===== config.mk =====
export PLATFORM = asap7
export DESIGN_NAME = imem_boot_sequencer
export DESIGN_NICKNAME = d
export VERILOG_FILES = /design/src/rtl/imem_boot_sequencer.sv
export SDC_FILE = /design/constraint.sdc
export NUM_CORES = 1
export LEC_CHECK = 0
export ABC_AREA = 1
export BUFFER_PORTS_ARGS = -buffer_cell BUFx2_ASAP7_75t_R
export CELL_PAD_IN_SITES_DETAIL_PLACEMENT = 0
export CELL_PAD_IN_SITES_GLOBAL_PLACEMENT = 1
export CORE_ASPECT_RATIO = 0.75
export CORE_UTILIZATION = 34
export CORNER = BC
export DETAILED_ROUTE_END_ITERATION = 10
export GPL_TIMING_DRIVEN = 0
export PLACE_DENSITY = 0.86
export SLEW_MARGIN = 15
export SYNTH_ARGS = -nofsm -noshare
export SYNTH_HDL_FRONTEND = slang
export SYNTH_SLANG_ARGS = --single-unit

===== constraint.sdc =====
# times in ps, capacitances in fF
create_clock -name CLK -period 220 [get_ports CLK]
set_input_delay 44 -clock CLK [delete_from_list [all_inputs] [get_ports CLK]]
set_output_delay 44 -clock CLK [all_outputs]
set_load 5 [all_outputs]

===== src/rtl/imem_boot_sequencer.sv =====
// Boot/run controller wrapped around the single-cycle core.
// It holds the core in reset and streams a program into instruction memory.
// It then releases the core and supervises the run until the core fetches a
// halt instruction or the cycle budget expires. After that it freezes the
// core again and reports why the run ended.
//
// state   | meaning
// --------+---------------------------------------------------------------
// IDLE    | core held in reset, waiting for Start
// LOAD    | accepting program words, writing them to instruction memory
// RELEASE | one settling cycle before the core is let out of reset
// RUN     | core executing, run counter advancing, halt/budget watched
// HALT    | core frozen, Done with Halted/Timeout reporting the cause
module imem_boot_sequencer #(
  parameter int                    DATA_WIDTH = 32,
  parameter int                    ADDR_WIDTH = 8,
  parameter logic [DATA_WIDTH-1:0] HALT_INSTR = {DATA_WIDTH{1'b1}},
  parameter int                    CNT_WIDTH  = 16
) (
  input  logic                  CLK,
  input  logic                  RST,
  input  logic                  Start,
  input  logic                  Abort,
  input  logic [CNT_WIDTH-1:0]  Run_Cycles,
  input  logic                  Load_Valid,
  input  logic [DATA_WIDTH-1:0] Load_Data,
  input  logic                  Load_Last,
  output logic                  Load_Ready,
  output logic                  IMem_WE,
  output logic [ADDR_WIDTH-1:0] IMem_Addr,
  output logic [DATA_WIDTH-1:0] IMem_WData,
  output logic                  Core_RST,
  input  logic [DATA_WIDTH-1:0] Core_Instruction,
  output logic                  Busy,
  output logic                  Done,
  output logic                  Halted,
  output logic                  Timeout,
  output logic [ADDR_WIDTH:0]   Word_Count,
  output logic [CNT_WIDTH-1:0]  Run_Count
);

  typedef enum logic [2:0] {
    S_IDLE    = 3'd0,
    S_LOAD    = 3'd1,
    S_RELEASE = 3'd2,
    S_RUN     = 3'd3,
    S_HALT    = 3'd4
  } state_t;

  state_t                r_state;
  state_t                w_next;
  logic                  r_core_rst;
  logic                  r_halted;
  logic                  r_timeout;
  logic [ADDR_WIDTH:0]   r_word_count;
  logic [CNT_WIDTH-1:0]  r_run_count;
  logic [CNT_WIDTH-1:0]  r_budget;

  logic                  w_accept;
  logic                  w_start_acc;
  logic                  w_halt_hit;
  logic                  w_budget_hit;
  logic                  w_addr_full;

  assign w_accept     = Load_Valid & (r_state == S_LOAD);
  assign w_start_acc  = Start & ((r_state == S_IDLE) | (r_state == S_HALT));
  assign w_halt_hit   = (Core_Instruction == HALT_INSTR);
  // The budget is hit on the last of Run_Cycles RUN cycles (count starts at 0).
  assign w_budget_hit = (r_budget != '0) && (r_run_count == (r_budget - CNT_WIDTH'(1)));
  assign w_addr_full  = (r_word_count[ADDR_WIDTH-1:0] == {ADDR_WIDTH{1'b1}});

  // Next-state decode and combinational load-port outputs.
  always_comb begin
    w_next     = r_state;
    Load_Ready = 1'b0;
    Busy       = 1'b0;
    Done       = 1'b0;
    unique case (r_state)
      S_IDLE: begin
        if (Start) w_next = S_LOAD;
      end
      S_LOAD: begin
        Load_Ready = 1'b1;
        Busy       = 1'b1;
        if (Abort) w_next = S_IDLE;
        else if (w_accept && (Load_Last || w_addr_full)) w_next = S_RELEASE;
      end
      S_RELEASE: begin
        Busy = 1'b1;
        if (Abort) w_next = S_IDLE;
        else       w_next = S_RUN;
      end
      S_RUN: begin
        Busy = 1'b1;
        if (Abort) w_next = S_IDLE;
        else if (w_halt_hit || w_budget_hit) w_next = S_HALT;
      end
      S_HALT: begin
        Done = 1'b1;
        if (Start) w_next = S_LOAD;
      end
      default: w_next = S_IDLE;
    endcase
  end

  // State, counters, end-of-run flags and the registered core reset.
  always_ff @(posedge CLK) begin
    if (!RST) begin
      r_state      <= S_IDLE;
      r_core_rst   <= 1'b0;
      r_halted     <= 1'b0;
      r_timeout    <= 1'b0;
      r_word_count <= '0;
      r_run_count  <= '0;
      r_budget     <= '0;
    end else begin
      r_state    <= w_next;
      // Core runs only while the sequencer will be in RUN next cycle.
      r_core_rst <= (w_next == S_RUN);
      if (w_start_acc) begin
        r_word_count <= '0;
        r_run_count  <= '0;
        r_halted     <= 1'b0;
        r_timeout    <= 1'b0;
        r_budget     <= Run_Cycles;
      end else begin
        if (w_accept) r_word_count <= r_word_count + (ADDR_WIDTH+1)'(1);
        if (r_state == S_RUN && r_run_count != {CNT_WIDTH{1'b1}})
          r_run_count <= r_run_count + CNT_WIDTH'(1);
        // Halt fetch wins over budget expiry when both land together.
        if (r_state == S_RUN && !Abort && w_next == S_HALT) begin
          r_halted  <= w_halt_hit;
          r_timeout <= ~w_halt_hit;
        end
      end
    end
  end

  assign IMem_WE    = w_accept;
  assign IMem_Addr  = r_word_count[ADDR_WIDTH-1:0];
  assign IMem_WData = Load_Data;
  assign Core_RST   = r_core_rst;
  assign Halted     = r_halted;
  assign Timeout    = r_timeout;
  assign Word_Count = r_word_count;
  assign Run_Count  = r_run_count;

endmodule

===== asap7_excerpts/config.mk =====
# From asap7/config.mk (excerpt)
# A value set with ?= is a default, which the design's own settings replace.
export DONT_USE_CELLS          = *x1p*_ASAP7* *xp*_ASAP7*
export DONT_USE_CELLS          += SDF* ICG*
export MIN_ROUTING_LAYER       ?= M2
export MIN_CLK_ROUTING_LAYER   ?= M4
export MAX_ROUTING_LAYER       ?= M7

===== asap7_excerpts/tech.lef =====
# From asap7/lef/asap7_tech_1x_201209.lef (excerpt)
LAYER M2
  TYPE ROUTING ;
  DIRECTION HORIZONTAL ;
  WIDTH 0.018 ;
  PITCH 0.045 0.036 ;
END M2
LAYER M3
  TYPE ROUTING ;
  DIRECTION VERTICAL ;
  PITCH 0.036 ;
  WIDTH 0.018 ;
END M3
LAYER M4
  TYPE ROUTING ;
  DIRECTION HORIZONTAL ;
  PITCH 0.048 ;
  WIDTH 0.024 ;
END M4
LAYER M5
  TYPE ROUTING ;
  DIRECTION VERTICAL ;
  PITCH 0.048 ;
  WIDTH 0.024 ;
END M5
LAYER M6
  TYPE ROUTING ;
  DIRECTION HORIZONTAL ;
  PITCH 0.064 ;
  WIDTH 0.032 ;
END M6
LAYER M7
  TYPE ROUTING ;
  DIRECTION VERTICAL ;
  PITCH 0.064 ;
  WIDTH 0.032 ;
  TYPE ROUTING ;
  DIRECTION VERTICAL ;
END M7
# From asap7/lef/asap7sc7p5t_28_R_1x_220121a.lef (excerpt)
SITE asap7sc7p5t
  CLASS CORE ;
  SIZE 0.054 BY 0.270 ;
END asap7sc7p5t

===== asap7_excerpts/setRC.tcl =====
# From asap7/setRC.tcl (excerpt)
# Resistance in kohm and capacitance in fF, per um of wire. Final timing uses extracted values instead.
set_layer_rc -layer M2 -resistance 4.62311E-02 -capacitance 1.84542E-01
set_layer_rc -layer M3 -resistance 3.63251E-02 -capacitance 1.53955E-01
set_layer_rc -layer M4 -resistance 2.03083E-02 -capacitance 1.89434E-01
set_layer_rc -layer M5 -resistance 1.93005E-02 -capacitance 1.71593E-01
set_layer_rc -layer M6 -resistance 1.18619E-02 -capacitance 1.76146E-01
set_layer_rc -layer M7 -resistance 1.25311E-02 -capacitance 1.47030E-01
set_wire_rc -signal -resistance 3.23151E-02 -capacitance 1.73323E-01
set_wire_rc -clock -resistance 5.13971E-02 -capacitance 1.44549E-01

===== asap7_excerpts/cells.lib =====
/* Excerpt of the cell library that the flow read, with its values unchanged. It holds, for a
   selection of cell families, the type with the most total area after synthesis of run 1. It also
   covers part of the worst setup path after layout of run 1. Delay tables are given for some arcs
   of that path, cut to the rows and columns near its slews and loads. Units and nominal conditions,
   the same in each file, are given once. Other cells, attributes and tables are omitted. */
/* asap7/lib/NLDM/asap7sc7p5t_AO_RVT_FF_nldm_211120.lib.gz */
library (asap7sc7p5t_AO_RVT_FF_nldm_211120) {
  delay_model : table_lookup;
  capacitive_load_unit (1,ff);
  leakage_power_unit : "1pW";
  time_unit : "1ps";
  voltage_unit : "1V";
  nom_temperature : 0;
  nom_voltage : 0.77;
  operating_conditions (PVT_0P77V_0C) {
    process : 1;
    temperature : 0;
    voltage : 0.77;
  }
  lu_table_template (delay_template_7x7_x1) {
    variable_1 : input_net_transition;
    variable_2 : total_output_net_capacitance;
  }
  cell (AOI21x1_ASAP7_75t_R) {
    area : 0.11664;
    leakage_power () {
      value : 80.7926;
    }
    pin (Y) {
      direction : output;
      function : "(!A1 * !B) + (!A2 * !B)";
      timing () {
        related_pin : "A1";
        timing_sense : negative_unate;
        timing_type : combinational;
        cell_rise (delay_template_7x7_x1) {
          index_1 ("10, 20");
          index_2 ("2.88, 5.76, 11.52");
          values ( \
            "13.8955, 21.3279, 36.0135", \
            "16.1288, 23.6446, 38.3999" \
          );
        }
      }
    }
    pin (A1) {
      direction : input;
      capacitance : 1.23979;
      rise_capacitance : 1.22328;
      fall_capacitance : 1.23979;
    }
    pin (A2) {
      direction : input;
      capacitance : 1.08977;
      rise_capacitance : 1.08884;
      fall_capacitance : 1.08977;
    }
    pin (B) {
      direction : input;
      capacitance : 1.24162;
      rise_capacitance : 1.24162;
      fall_capacitance : 1.23913;
    }
  }
}
/* asap7/lib/NLDM/asap7sc7p5t_INVBUF_RVT_FF_nldm_220122.lib.gz */
library (asap7sc7p5t_INVBUF_RVT_FF_nldm_211120) {
  lu_table_template (delay_template_7x7_x1) {
    variable_1 : input_net_transition;
    variable_2 : total_output_net_capacitance;
  }
  cell (BUFx3_ASAP7_75t_R) {
    area : 0.08748;
    pin (Y) {
      direction : output;
      function : "A";
      timing () {
        related_pin : "A";
        timing_sense : positive_unate;
        timing_type : combinational;
        cell_rise (delay_template_7x7_x1) {
          index_1 ("20, 40, 80");
          index_2 ("2.88, 5.76");
          values ( \
            "17.495, 20.3944", \
            "21.1285, 24.0605", \
            "25.8579, 28.8689" \
          );
        }
      }
    }
    pin (A) {
      direction : input;
      capacitance : 0.693513;
      rise_capacitance : 0.693366;
      fall_capacitance : 0.693513;
    }
  }
}
/* asap7/lib/NLDM/asap7sc7p5t_SIMPLE_RVT_FF_nldm_211120.lib.gz */
library (asap7sc7p5t_SIMPLE_RVT_FF_nldm_250407) {
  lu_table_template (delay_template_7x7) {
    variable_1 : input_net_transition;
    variable_2 : total_output_net_capacitance;
  }
  cell (NAND2x1_ASAP7_75t_R) {
    area : 0.08748;
    cell_leakage_power : 73.0228;
    leakage_power () {
      value : 73.0228;
    }
    pin (Y) {
      direction : output;
      function : "(!A) + (!B)";
    }
    pin (A) {
      direction : input;
      capacitance : 1.07898;
      rise_capacitance : 1.07898;
      fall_capacitance : 1.04531;
    }
    pin (B) {
      direction : input;
      capacitance : 1.08055;
      rise_capacitance : 1.07894;
      fall_capacitance : 1.08055;
    }
  }
  cell (NAND2x2_ASAP7_75t_R) {
    area : 0.1458;
    pin (Y) {
      direction : output;
      function : "(!A) + (!B)";
      timing () {
        related_pin : "A";
        timing_sense : negative_unate;
        timing_type : combinational;
        cell_fall (delay_template_7x7) {
          index_1 ("20, 40, 80");
          index_2 ("1.44, 2.88, 5.76, 11.52");
          values ( \
            "7.55502, 9.50071, 12.9205, 19.0294", \
            "8.84472, 11.3247, 15.4334, 22.4071", \
            "9.82737, 13.1816, 18.6241, 27.1977" \
          );
        }
      }
    }
    pin (A) {
      direction : input;
      capacitance : 2.09909;
      rise_capacitance : 2.09909;
      fall_capacitance : 2.03619;
    }
    pin (B) {
      direction : input;
      capacitance : 2.22176;
      rise_capacitance : 2.21795;
      fall_capacitance : 2.22176;
    }
  }
  cell (NOR2x2_ASAP7_75t_R) {
    area : 0.1458;
    pin (Y) {
      direction : output;
      function : "(!A * !B)";
      timing () {
        related_pin : "A";
        timing_sense : negative_unate;
        timing_type : combinational;
        cell_rise (delay_template_7x7) {
          index_1 ("10, 20, 40");
          index_2 ("11.52, 23.04, 46.08");
          values ( \
            "21.2859, 36.1249, 65.7731", \
            "23.7155, 38.6001, 68.2467", \
            "28.2149, 43.3857, 73.1102" \
          );
        }
      }
    }
    pin (A) {
      direction : input;
      capacitance : 2.10831;
      rise_capacitance : 2.03878;
      fall_capacitance : 2.10831;
    }
    pin (B) {
      direction : input;
      capacitance : 2.22658;
      rise_capacitance : 2.22658;
      fall_capacitance : 2.22236;
    }
  }
  cell (XOR2x2_ASAP7_75t_R) {
    area : 0.16038;
    cell_leakage_power : 157.72;
    leakage_power () {
      value : 157.72;
    }
    pin (Y) {
      direction : output;
      function : "(A * !B) + (!A * B)";
    }
    pin (A) {
      direction : input;
      capacitance : 0.995826;
      rise_capacitance : 0.918719;
      fall_capacitance : 0.995826;
    }
    pin (B) {
      direction : input;
      capacitance : 1.08174;
      rise_capacitance : 1.08174;
      fall_capacitance : 1.0752;
    }
  }
}
/* asap7/lib/NLDM/asap7sc7p5t_SEQ_RVT_FF_nldm_220123.lib */
library (asap7sc7p5t_SEQ_RVT_FF_nldm_220123) {
  lu_table_template (delay_template_7x7) {
    variable_1 : input_net_transition;
    variable_2 : total_output_net_capacitance;
  }
  cell (DFFHQNx1_ASAP7_75t_R) {
    area : 0.2916;
    leakage_power () {
      value : 150.698;
    }
    pin (QN) {
      direction : output;
      function : "IQN";
      timing () {
        related_pin : "CLK";
        timing_sense : non_unate;
        timing_type : rising_edge;
        cell_rise (delay_template_7x7) {
          index_1 ("10, 20, 40");
          index_2 ("0.72, 1.44");
          values ( \
            "35.3278, 38.6193", \
            "37.8917, 41.225", \
            "41.5975, 44.9369" \
          );
        }
      }
    }
    pin (CLK) {
      direction : input;
      capacitance : 0.52201;
      rise_capacitance : 0.517449;
      fall_capacitance : 0.52201;
    }
    pin (D) {
      direction : input;
      capacitance : 0.62135;
      rise_capacitance : 0.62135;
      fall_capacitance : 0.619256;
    }
    ff (IQN,IQNN) {
      clocked_on : "CLK";
      next_state : "!D";
    }
  }
}

== The excerpt's cells in the synthesized netlist of run 1 ==
Cells by type
  DFFHQNx1: number 47, area of all instances 13.705 um^2
  NAND2x1: number 55, area of all instances 4.811 um^2
  AOI21x1: number 39, area of all instances 4.549 um^2
  XOR2x2: number 27, area of all instances 4.330 um^2
  NAND2x2: number 7, area of all instances 1.021 um^2
  NOR2x2: number 3, area of all instances 0.437 um^2
  BUFx3: number 1, area of all instances 0.087 um^2
  other types (20): number 260, area of all instances 22.614 um^2
  total: number 439, area of all instances 51.555 um^2

== Slew, load and delay along the final worst setup path of run 1 ==
Extracted parasitics: loads include the wires, and delays are computed at the effective capacitance, not at the whole load.
Launch
  path kind: reg2reg
  clock arrival at the launching flip-flop: 43.5 ps
Arcs
  DFFHQNx1: arc CLK to QN, edges rise to rise, wire delay to the input 0.0 ps, input transition 20.3 ps, fanout 1, load 1.41 fF, arc delay 41.1 ps
  BUFx6f: arc A to Y, edges rise to rise, wire delay to the input 0.1 ps, input transition 17.0 ps, fanout 2, load 3.27 fF, arc delay 14.7 ps
  NAND2x2: arc B to Y, edges rise to fall, wire delay to the input 0.3 ps, input transition 7.0 ps, fanout 3, load 4.40 fF, arc delay 8.7 ps
  NOR2x2: arc A to Y, edges fall to rise, wire delay to the input 0.3 ps, input transition 15.0 ps, fanout 7, load 13.26 fF, arc delay 23.8 ps
  BUFx3: arc A to Y, edges rise to rise, wire delay to the input 1.6 ps, input transition 44.9 ps, fanout 2, load 3.27 fF, arc delay 22.0 ps
  NAND3x1: arc A to Y, edges rise to fall, wire delay to the input 0.2 ps, input transition 10.9 ps, fanout 1, load 1.14 fF, arc delay 7.7 ps
  NAND2x1: arc B to Y, edges fall to rise, wire delay to the input 0.0 ps, input transition 13.1 ps, fanout 2, load 2.58 fF, arc delay 14.0 ps
  NOR3x1: arc C to Y, edges rise to fall, wire delay to the input 0.2 ps, input transition 21.2 ps, fanout 1, load 1.18 fF, arc delay 15.5 ps
  NAND2x1: arc A to Y, edges fall to rise, wire delay to the input 0.1 ps, input transition 16.6 ps, fanout 1, load 1.24 fF, arc delay 12.9 ps
  NOR2x1: arc B to Y, edges rise to fall, wire delay to the input 0.1 ps, input transition 14.3 ps, fanout 1, load 1.53 fF, arc delay 10.2 ps
  AOI21x1: arc A1 to Y, edges fall to rise, wire delay to the input 0.2 ps, input transition 12.9 ps, fanout 3, load 4.69 fF, arc delay 19.1 ps
  NAND2x2: arc A to Y, edges rise to fall, wire delay to the input 0.4 ps, input transition 33.6 ps, fanout 3, load 3.92 fF, arc delay 11.9 ps
  AOI21x1: arc A2 to Y, edges fall to rise, wire delay to the input 0.5 ps, input transition 17.2 ps, fanout 1, load 0.82 fF, arc delay 10.4 ps
End of the path
  data arrival time: 259.6 ps
  required time: 251.6 ps
  path slack: -8.0 ps

==> impl_results.md, run 1 <==
* Status: finished with violations
* Violated checks: setup timing
* Reg-to-Reg Start: r_budget[1]
* Die X at 16.22 microns
* Largest net degree at the start of global routing at 14
* CP arrival at 260 ps
* Synth cell count leaders: NAND2x1, INVx1, DFFHQNx1
* Most common cell in the netlist: NAND2x1
* IO Count at 158
* Fillers at 763
* Syn avg cell area at 0.1174 sq um
* Most common flop cell mapped by yosys: DFFHQNx1
* Sequential fraction of design power at 39.5%
* Buf/Inv on CP at 2
* Switching Share at 33.98%
* Cells after Synth at 439
* RSZ-0062 raised after global routing: true
* Clock power frac at 21.0%
* Fmax at 4.385 GHz
* CP Class: reg2reg
* Gr ovfl total at 0
* Reg2Reg Depth at 12
* Clock period minus worst slack at 228.0 ps
* DR iter-0 viols at 34
* Cell row count at 39
* Layout cell share with drive strength beyond 1 at 54.03%
* Least-Margin Pin Slew at 69.18 ps
* CTS sink count at 47
* Leakage power figure at 44.42 nW
* Sequential share of the synthesized area at 26.58%
* CP Capture Type: flop
* Register-to-register setup slack at -8 ps
* Worst-path cell chain: BUFx6f, NAND2x2, NOR2x2, BUFx3, NAND3x1, NAND2x1, NOR3x1, NAND2x1, NOR2x1, AOI21x1, NAND2x2, AOI21x1
* Psw at 302.5 uW
* Mapped Area at 51.56 sq um
* Final setup violation count at 5
* Syn nets at 525
* Yosys warnings at 1
* Num CTS Buffers at 5
* Design internal power at 587.8 uW
* Ant. Diodes at 0
* Hold depth at 2
* Vias at 4093
* Final #Nets at 681
* Area Growth Syn to Fin at 29.67%
* Family with the most delay on the worst path: simple AND/OR/NAND/NOR gates
* Antenna-violating nets left at 0
* First-pass GRT wire length at 1809 microns
* Post-detail-place hpwl at 967.1 microns
* CTS HTree Levels at 2
* Peak supply drop at 3.717 mV
* Core Util, Final at 44.87%
* Setup WS post-layout at -8.026 ps
* HP Start: Run_Cycles[1]
* Root Buffer: BUFx4
* Power Density at 13320 nW/um^2
* R2R Path End: r_state[0]
* Total power at 890.3 uW
* I/O Buffers at 125
* Core Region at 149.0 sq um
* # DRC at 0
* Placer Congestion at 0.5507
* Number of synthesized register bits at 47
* Fin crit share at 103.6%
* Worst skew pair latency at 44 ps
* Slew headroom at 78.38%
* Area share of the largest cell type after synthesis at 26.58%
* Comb pwr share at 39.4%
* Max cap viols at 0
* CTS clk-pin slew, worst paths at 20 ps
* CP Launch Type: flop
* Yosys top cell by area: DFFHQNx1
* DR vias/cell at 6.073
* Post-Route WL at 1148 microns
* Total die area at 205.4 sq um
* Vias in the first global route at 3868
* Max Slew Vio Count at 0
* CTS tree: done
* Final-report hold violation count at 0
* Critical-path top delay cell: DFFHQNx1
* Worst Path Max Fanout at 7
* Hold WC Path Type: in2reg
* Ys async rst share at 0%
* Initial Utilization at 34.61%
* Synth unique cells at 27
* Wire per inst at 1.703 microns
* Total track usage at 6.684%
* Max clock buf depth at 2
* Worst slack at placement at -18.92 ps
* Critical path origin: r_budget[1]
* Required time worst endpoint at 252 ps
* Drt pass-1 iters at 4
* Die Ht at 12.66 microns
* Slowest cell delay on critical path at 41 ps
* Top post-synthesis cells by area: DFFHQNx1, NAND2x1, AOI21x1
* Hold slack at 12.92 ps
* Clock Skews at 2.894 ps
* Worst Hold Endpoint: r_budget[1]
-- sequential cells by signal, indices dropped and copies added (netlist names) --
signal      cells
Run_Count      16
Core_RST        1
r_state         3
Word_Count      9
Timeout         1
r_budget       16
Halted          1
-- power groups by stage --
stage	clock (mW)	combinational [mW]	sequential (mW)
floorplan	0	0.263	0.364
global placement	0	0.316	0.366
detailed placement	0	0.319	0.366
CTS	0.188	0.336	0.352
global route	0.198	0.365	0.353
finish	0.187	0.351	0.352
-- final cells by class --
class,instances,area [sq um],area share (%)
buffer,49,3.732,5.583
clock buffer,8,0.8165,1.221
inverter,57,2.639,3.948
multi-input combinational,286,32.29,48.31
sequential,47,13.88,20.76
tap,78,2.274,3.402
timing repair buffer,149,11.21,16.77
-- stage by stage --
step	std cells	TNS, ps	cell area, sq um
after floorplan	439	-15.51	51.99
after global placement	642	-216.7	63.38
after detailed placement	642	-244.1	63.38
after CTS	661	-32.05	65.51
after global routing	674	-76.30	66.85
final	674	-35.26	66.85
-- logic make-up (layout without fill, tap and decap cells) --
kind of cell    count (synthesis)  in the layout  synth area share, %
xor+xnor                       38             38                11.85
simple gates                  164            164                31.33
buf+inv                       106            263                12.30
compound gates                 84             84                17.93
flops                          47             47                26.58
-- placed cells by master, fill, tap and decap left out, types with 3 or more instances in the layout --
cell type	count
AOI21x1	39
OA21x2	24
INVx1	48
XOR2x2	27
NOR2x2	4
BUFx4	5
OAI21x1	11
NAND2x1	51
NAND3x1	8
NOR2x1	44
AO21x1	9
DFFHQNx1	35
INVx2	8
AND3x1	10
AND4x1	11
NAND2x2	11
XNOR2x2	10
NOR3x1	3
BUFx2	172
DFFHQNx2	12
AND3x4	3
AND2x2	11
BUFx3	25
-- routing by layer --
metal / vias to the layer above / global-route usage [%] / wire (microns) / share of wire, %
M1: 1660 / - / - / -
M2: 2110 / 14.64 / 448 / 39
M3: 233 / 13.40 / 532 / 46
M4: 90 / 2.465 / 113 / 9.8
M5: 0 / 2.090 / 54 / 4.7
M6: 0 / 0 / 0 / 0
M7: - / 0 / 0 / 0
-- worst max-delay path by stage --
stage,end,slack (ps),cells after the start
2_1_floorplan,Core_RST,-3,9
3_3_place_gp,Core_RST,-18,11
5_1_grt,r_state[0],-15,11
6_report,r_state[0],-8,12
3_5_place_dp,Core_RST,-19,12
4_1_cts,r_state[0],-7,10
-- timing repair --
action                     CTS  global route
pin swaps                    8             8
resized for setup           10             5
setup endpoints to repair   17            14
hold buffers                 0             0
setup buffers               11            13
(Power assumes the default switching activity.)
==> inputs of run 2 (changes only) <==
--- a/config.mk
+++ b/config.mk
@@ -7,13 +7,12 @@
 export LEC_CHECK = 0
 export ABC_AREA = 1
 export BUFFER_PORTS_ARGS = -buffer_cell BUFx2_ASAP7_75t_R
-export CELL_PAD_IN_SITES_DETAIL_PLACEMENT = 0
-export CELL_PAD_IN_SITES_GLOBAL_PLACEMENT = 1
 export CORE_ASPECT_RATIO = 0.75
-export CORE_UTILIZATION = 34
+export CORE_UTILIZATION = 46
 export CORNER = BC
 export DETAILED_ROUTE_END_ITERATION = 10
 export GPL_TIMING_DRIVEN = 0
+export MAX_ROUTING_LAYER = M5
 export PLACE_DENSITY = 0.86
 export SLEW_MARGIN = 15
 export SYNTH_ARGS = -nofsm -noshare
==> impl_results.md, run 2 (synthesis gave the netlist of run 1 again) <==
* Clock period minus worst slack at 232.8 ps (was 228.0 ps)
* RSZ-0062 raised after global routing: true (unchanged)
* Hold WC Path Type: in2reg (unchanged)
* Cell row count at 33 (was 39)
* Reg2Reg Depth at 10 (was 12)
* Final setup violation count at 6 (was 5)
* Power Density at 14040 nW/um^2 (was 13320 nW/um^2)
* Gr ovfl total at 0 (unchanged)
* Post-detail-place hpwl at 962.3 microns (was 967.1 microns)
* Comb pwr share at 37.2% (was 39.4%)
* CP arrival at 266 ps (was 260 ps)
* Design internal power at 625.2 uW (was 587.8 uW)
* Commonest cells after routing, fill and taps aside: BUFx2, INVx1, NAND2x1 (was BUFx2, NAND2x1, INVx1)
* Setup WS post-layout at -12.78 ps (was -8.026 ps)
* CP Class: reg2reg (unchanged)
* Hold depth at 2 (unchanged)
* Worst-path cell chain: NAND2x2, NOR2x2, XOR2x2, XOR2x1, NOR2x1, NAND2x1, NOR2x1, AOI21x1, NAND2x2, AOI21x1 (was BUFx6f, NAND2x2, NOR2x2, BUFx3, NAND3x1, NAND2x1, NOR3x1, NAND2x1, NOR2x1, AOI21x1, NAND2x2, AOI21x1)
* CTS tree: done (unchanged)
* Max cap viols at 0 (unchanged)
* CP Launch Type: flop (unchanged)
* Antenna-violating nets left at 0 (unchanged)
* Drt pass-1 iters at 4 (unchanged)
* Commonest non-fill, non-tap cell in the layout: BUFx2 (unchanged)
* First-pass GRT wire length at 1849 microns (was 1809 microns)
* Ant. Diodes at 0 (unchanged)
* Fmax at 4.296 GHz (was 4.385 GHz)
* Vias at 4200 (was 4093)
* Violated checks: setup timing (unchanged)
* Root Buffer: BUFx4 (unchanged)
* Final #Nets at 683 (was 681)
* Worst Hold Endpoint: r_budget[12] (was r_budget[1])
* Least-Margin Pin Slew at 69.44 ps (was 69.18 ps)
* Area Growth Syn to Fin at 30.74% (was 29.67%)
* Worst skew pair latency at 45 ps (was 44 ps)
* Finished Cell Area at 67.40 sq um (was 66.85 sq um)
* Initial Utilization at 47.62% (was 34.61%)
* Core Region at 108.3 sq um (was 149.0 sq um)
* Die X at 14.22 microns (was 16.22 microns)
* HP Start: Run_Cycles[12] (was Run_Cycles[1])
* Switching Share at 33.92% (was 33.98%)
* Die Ht at 11.17 microns (was 12.66 microns)
* Worst slack at placement at -18.12 ps (was -18.92 ps)
* Vias in the first global route at 4009 (was 3868)
* Critical-path top delay cell: DFFHQNx2 (was DFFHQNx1)
* Final-report hold violation count at 0 (unchanged)
* Required time worst endpoint at 253 ps (was 252 ps)
* Max Slew Vio Count at 0 (unchanged)
* Setup TNS at -57.75 ps (was -35.26 ps)
* Fin crit share at 105.8% (was 103.6%)
* DR iter-0 viols at 71 (was 34)
* Placed Cells at 630 (was 642)
* Reg-to-Reg Start: r_budget[3] (was r_budget[1])
* Layout cell share with drive strength beyond 1 at 54.52% (was 54.03%)
* Num CTS Buffers at 5 (unchanged)
* Total track usage at 11.57% (was 6.684%)
* Total die area at 158.9 sq um (was 205.4 sq um)
* Wire per inst at 1.812 microns (was 1.703 microns)
* Post-placement cell area at 63.03 sq um (was 63.38 sq um)
* Max clock buf depth at 2 (unchanged)
* Family with the most delay on the worst path: simple AND/OR/NAND/NOR gates (unchanged)
* CTS sink count at 47 (unchanged)
* Sequential fraction of design power at 37.3% (was 39.5%)
* Clock power frac at 25.5% (was 21.0%)
* Register-to-register setup slack at -13 ps (was -8 ps)
* Core Util, Final at 62.26% (was 44.87%)
* Slowest cell delay on critical path at 52 ps (was 41 ps)
* Non-filler cells, final at 664 (was 674)
* CP Capture Type: flop (unchanged)
* Slew headroom at 78.30% (was 78.38%)
* Clock Skews at 3.702 ps (was 2.894 ps)
* CTS hold repair buffers at 0 (unchanged)
* Leakage power figure at 45.30 nW (was 44.42 nW)
* Psw at 321.0 uW (was 302.5 uW)
* IO Count at 158 (unchanged)
* R2R Path End: r_state[0] (unchanged)
* I/O Buffers at 125 (unchanged)
* DR vias/cell at 6.325 (was 6.073)
* Status: finished with violations (unchanged)
* CTS HTree Levels at 2 (unchanged)
* Post-Route WL at 1203 microns (was 1148 microns)
* CTS clk-pin slew, worst paths at 22 ps (was 20 ps)
* # DRC at 0 (unchanged)
* Peak supply drop at 4.341 mV (was 3.717 mV)
* Buf/Inv on CP at 0 (was 2)
* Largest net degree at the start of global routing at 17 (was 14)
* Worst Path Max Fanout at 8 (was 7)
* Placer Congestion at 0.6238 (was 0.5507)
==> run 2: cell count changes in the layout (fill, tap and decap cells not counted), moves of 2 or more <==
| cell | previous run | this run |
|---|---|---|
| BUFx4f | 2 | 0 |
| DFFHQNx2 | 12 | 14 |
| DFFHQNx1 | 35 | 33 |
| NAND2x2 | 11 | 13 |
| NAND2x1 | 51 | 49 |
==> run 2: stage by stage <==
stage	power [mW]	hold WS [ps]
5_1_grt	0.9677	11.94
3_5_place_dp	0.6848	40.08
4_1_cts	0.9350	13.00
3_3_place_gp	0.6801	39.13
2_1_floorplan	0.6274	38.00
6_report	0.9462	12.88
==> run 2: area by class of cell <==
class,instances,area (sq um)
clock buffer,6,0.9477
fill,501,40.85
tap,66,1.925
sequential,47,13.91
clock inverter,2,0.3937
multi-input combinational,287,32.53
timing repair buffer,150,11.34
buffer,49,3.732
inverter,57,2.624
==> run 2: power by group through the flow <==
stage | Sequential, mW | Clock [mW] | Combinational (mW)
after floorplan | 0.364 | 0 | 0.263
after global placement | 0.365 | 0 | 0.315
after detailed placement | 0.366 | 0 | 0.319
after CTS | 0.351 | 0.241 | 0.343
after global routing | 0.353 | 0.251 | 0.364
final | 0.353 | 0.241 | 0.352
==> run 2: worst max-delay path by stage <==
stage / slack [ps] / start / cells past startpoint / to
5_1_grt: -18 / r_budget[3] / 11 / r_state[0]
3_5_place_dp: -18 / r_budget[3] / 9 / Core_RST
3_3_place_gp: -16 / r_budget[3] / 9 / Core_RST
4_1_cts: -12 / r_budget[1] / 11 / r_state[0]
2_1_floorplan: -3 / r_budget[3] / 9 / Core_RST
6_report: -13 / r_budget[3] / 10 / r_state[0]
==> run 2: metal layers <==
layer  vias to the layer above  global-route usage, %  wire, microns
M3                         302                  18.10            561
M7                           -                      -              0
M1                        1667                      -              -
M6                           0                      -              0
M5                           0                  2.990             76
M2                        2141                  19.32            428
M4                          90                  2.747            136
==> run 2: repair_timing <==
item | CTS | global route
pin swaps | 16 | 6
cloned | 0 | 2
setup endpoints to repair | 17 | 14
setup buffers | 15 | 9
resized for setup | 8 | 10
==> inputs of run 3 (changes only) <==
==> constraint.sdc (replaced) <==
# times in ps, capacitances in fF
create_clock -name CLK -period 220 [get_ports CLK]
set_input_delay 11 -clock CLK [delete_from_list [all_inputs] [get_ports CLK]]
set_output_delay 11 -clock CLK [all_outputs]
set_load 5 [all_outputs]
==> impl_results.md, run 3 (synthesis gave the netlist of run 1 again) <==
* Commonest non-fill, non-tap cell in the layout: BUFx2 (unchanged)
* Clock period minus worst slack at 235.5 ps (was 232.8 ps)
* Slowest cell delay on critical path at 53 ps (was 52 ps)
* Antenna-violating nets left at 0 (unchanged)
* Die Ht at 11.17 microns (unchanged)
* Critical-path top delay cell: DFFHQNx2 (unchanged)
* CTS sink count at 47 (unchanged)
* Final setup violation count at 7 (was 6)
* Core Region at 108.3 sq um (unchanged)
* Reg-to-Reg Start: r_budget[3] (unchanged)
* Required time worst endpoint at 252 ps (was 253 ps)
* Worst skew pair latency at 45 ps (about the same)
* Fmax at 4.246 GHz (was 4.296 GHz)
* Least-Margin Pin Slew at 66.44 ps (was 69.44 ps)
* Total power at 979.2 uW (was 946.2 uW)
* Peak supply drop at 4.808 mV (was 4.341 mV)
* Placer Congestion at 0.6238 (unchanged)
* Critical path origin: r_budget[3] (unchanged)
* Power Density at 13850 nW/um^2 (was 14040 nW/um^2)
* Root Buffer: BUFx4 (unchanged)
* Hold slack at 2.311 ps (was 12.88 ps)
* Status: finished with violations (unchanged)
* Setup WS post-layout at -15.50 ps (was -12.78 ps)
* Total die area at 158.9 sq um (unchanged)
* Initial Utilization at 47.62% (unchanged)
* # DRC at 0 (unchanged)
* Vias at 4582 (was 4200)
* Fillers at 448 (was 501)
* Vias in the first global route at 4362 (was 4009)
* Placed Cells at 630 (unchanged)
* Ant. Diodes at 0 (unchanged)
* HP Start: Load_Last (was Run_Cycles[12])
* DR vias/cell at 6.454 (was 6.325)
* Final-report hold violation count at 0 (unchanged)
* M4 routed WL at 169 microns (was 136 microns)
* Buf/Inv on CP at 0 (unchanged)
* Commonest cells after routing, fill and taps aside: BUFx2, NAND2x1, INVx1 (was BUFx2, INVx1, NAND2x1)
* CP arrival at 268 ps (was 266 ps)
* Hold WC Path Type: in2reg (unchanged)
* Family with the most delay on the worst path: simple AND/OR/NAND/NOR gates (unchanged)
* Cell row count at 33 (unchanged)
* WL M2 at 462 microns (was 428 microns)
* CTS HTree Levels at 2 (unchanged)
* CP Launch Type: flop (unchanged)
* Largest net degree at the start of global routing at 17 (unchanged)
* DR iter-0 viols at 65 (was 71)
* M3 Routed Length at 656 microns (was 561 microns)
* Setup TNS at -80.37 ps (was -57.75 ps)
* CP Capture Type: flop (unchanged)
* Drt pass-1 iters at 2 (was 4)
* CTS clk-pin slew, worst paths at 24 ps (was 22 ps)
* Max cap viols at 0 (unchanged)
* Layout cell share with drive strength beyond 1 at 57.76% (was 54.52%)
* Area Growth Syn to Fin at 37.10% (was 30.74%)
* I/O Buffers at 125 (unchanged)
* Non-filler cells, final at 710 (was 664)
* Slew headroom at 79.24% (was 78.30%)
* Leakage power figure at 47.25 nW (was 45.30 nW)
* Die X at 14.22 microns (unchanged)
* Wire per inst at 1.931 microns (was 1.812 microns)
* RSZ-0062 raised after global routing: true (unchanged)
* Post-detail-place hpwl at 962.3 microns (unchanged)
* Gr ovfl total at 0 (unchanged)
* Violated checks: setup timing (unchanged)
* Worst Path Max Fanout at 8 (unchanged)
* Fin crit share at 107.0% (was 105.8%)
* Post-Route WL at 1371 microns (was 1203 microns)
* Finished Cell Area at 70.68 sq um (was 67.40 sq um)
* CP Class: reg2reg (unchanged)
* CTS tree: done (unchanged)
* Worst-path cell chain: NAND2x2, NOR2x2, XOR2x2, XOR2x1, NOR2x1, NAND2x1, NOR2x1, AOI21x1, NAND2x2, AOI21x1 (unchanged)
* First-pass GRT wire length at 2073 microns (was 1849 microns)
* IO Count at 158 (unchanged)
* Max clock buf depth at 2 (unchanged)
* Clock Skews at 3.670 ps (was 3.702 ps)
* Total track usage at 13.04% (was 11.57%)
* Final #Nets at 729 (was 683)
* Max Slew Vio Count at 0 (unchanged)
* Post-placement cell area at 63.03 sq um (unchanged)
* Num CTS Buffers at 5 (unchanged)
==> run 3: cell type report <==
cell class	count	area, sq um	share of cell area [%]
Buffer	48	3.587	5.074
Clock inverter	2	0.3937	0.5569
Sequential cell	47	13.89	19.66
Inverter	57	2.639	3.734
Tap cell	66	1.925	2.723
Clock buffer	6	0.9477	1.341
Multi-Input combinational cell	286	32.35	45.77
Timing Repair Buffer	198	14.94	21.14
==> run 3: final timing paths <==
| check | cells past startpoint | slack [ps] | to |
|---|---|---|---|
| hold reg to reg | 1 | 40 | Word_Count[1] |
| hold / removal | 5 | 2 | r_state[0] |
| setup / recovery | 10 | -16 | r_state[0] |
| setup reg to reg | 10 | -16 | r_state[0] |
==> run 3: power breakdown <==
group | internal [mW] | total, mW | switching [mW]
clock | 0.122 | 0.245 | 0.123
sequential | 0.336 | 0.353 | 0.0167
combinational | 0.186 | 0.382 | 0.196
total | 0.644 | 0.979 | 0.335
==> run 3: per-layer routing <==
metal	track usage, %	up-vias	share of wire [%]
M7	-	-	0
M6	-	0	0
M5	3.230	0	6.1
M4	3.027	102	12
M3	21.00	375	48
M2	21.26	2348	34
M1	-	1757	-
==> run 3: repair_timing <==
item,CTS,global route
endpoints found under the hold margin,21,1
cloned,0,1
pin swaps,16,13
hold buffers,44,1
resized for setup,8,9
setup buffers,15,12
setup endpoints to repair,17,15
==> run 3: tightest hold or removal path: cells and delay by family <==
kind / cells / cell delay, ps
compound gates: 3 / 26
buf+inv: 2 / 22
==> run 3: per-stage QoR <==
stage / util (%) / worst slack, ps
floorplan: - / -3.222
global placement: 58.22 / -16.48
detailed placement: 58.22 / -18.12
CTS: 64.03 / -12.11
global route: 65.29 / -19.77
finish: 65.29 / -15.50
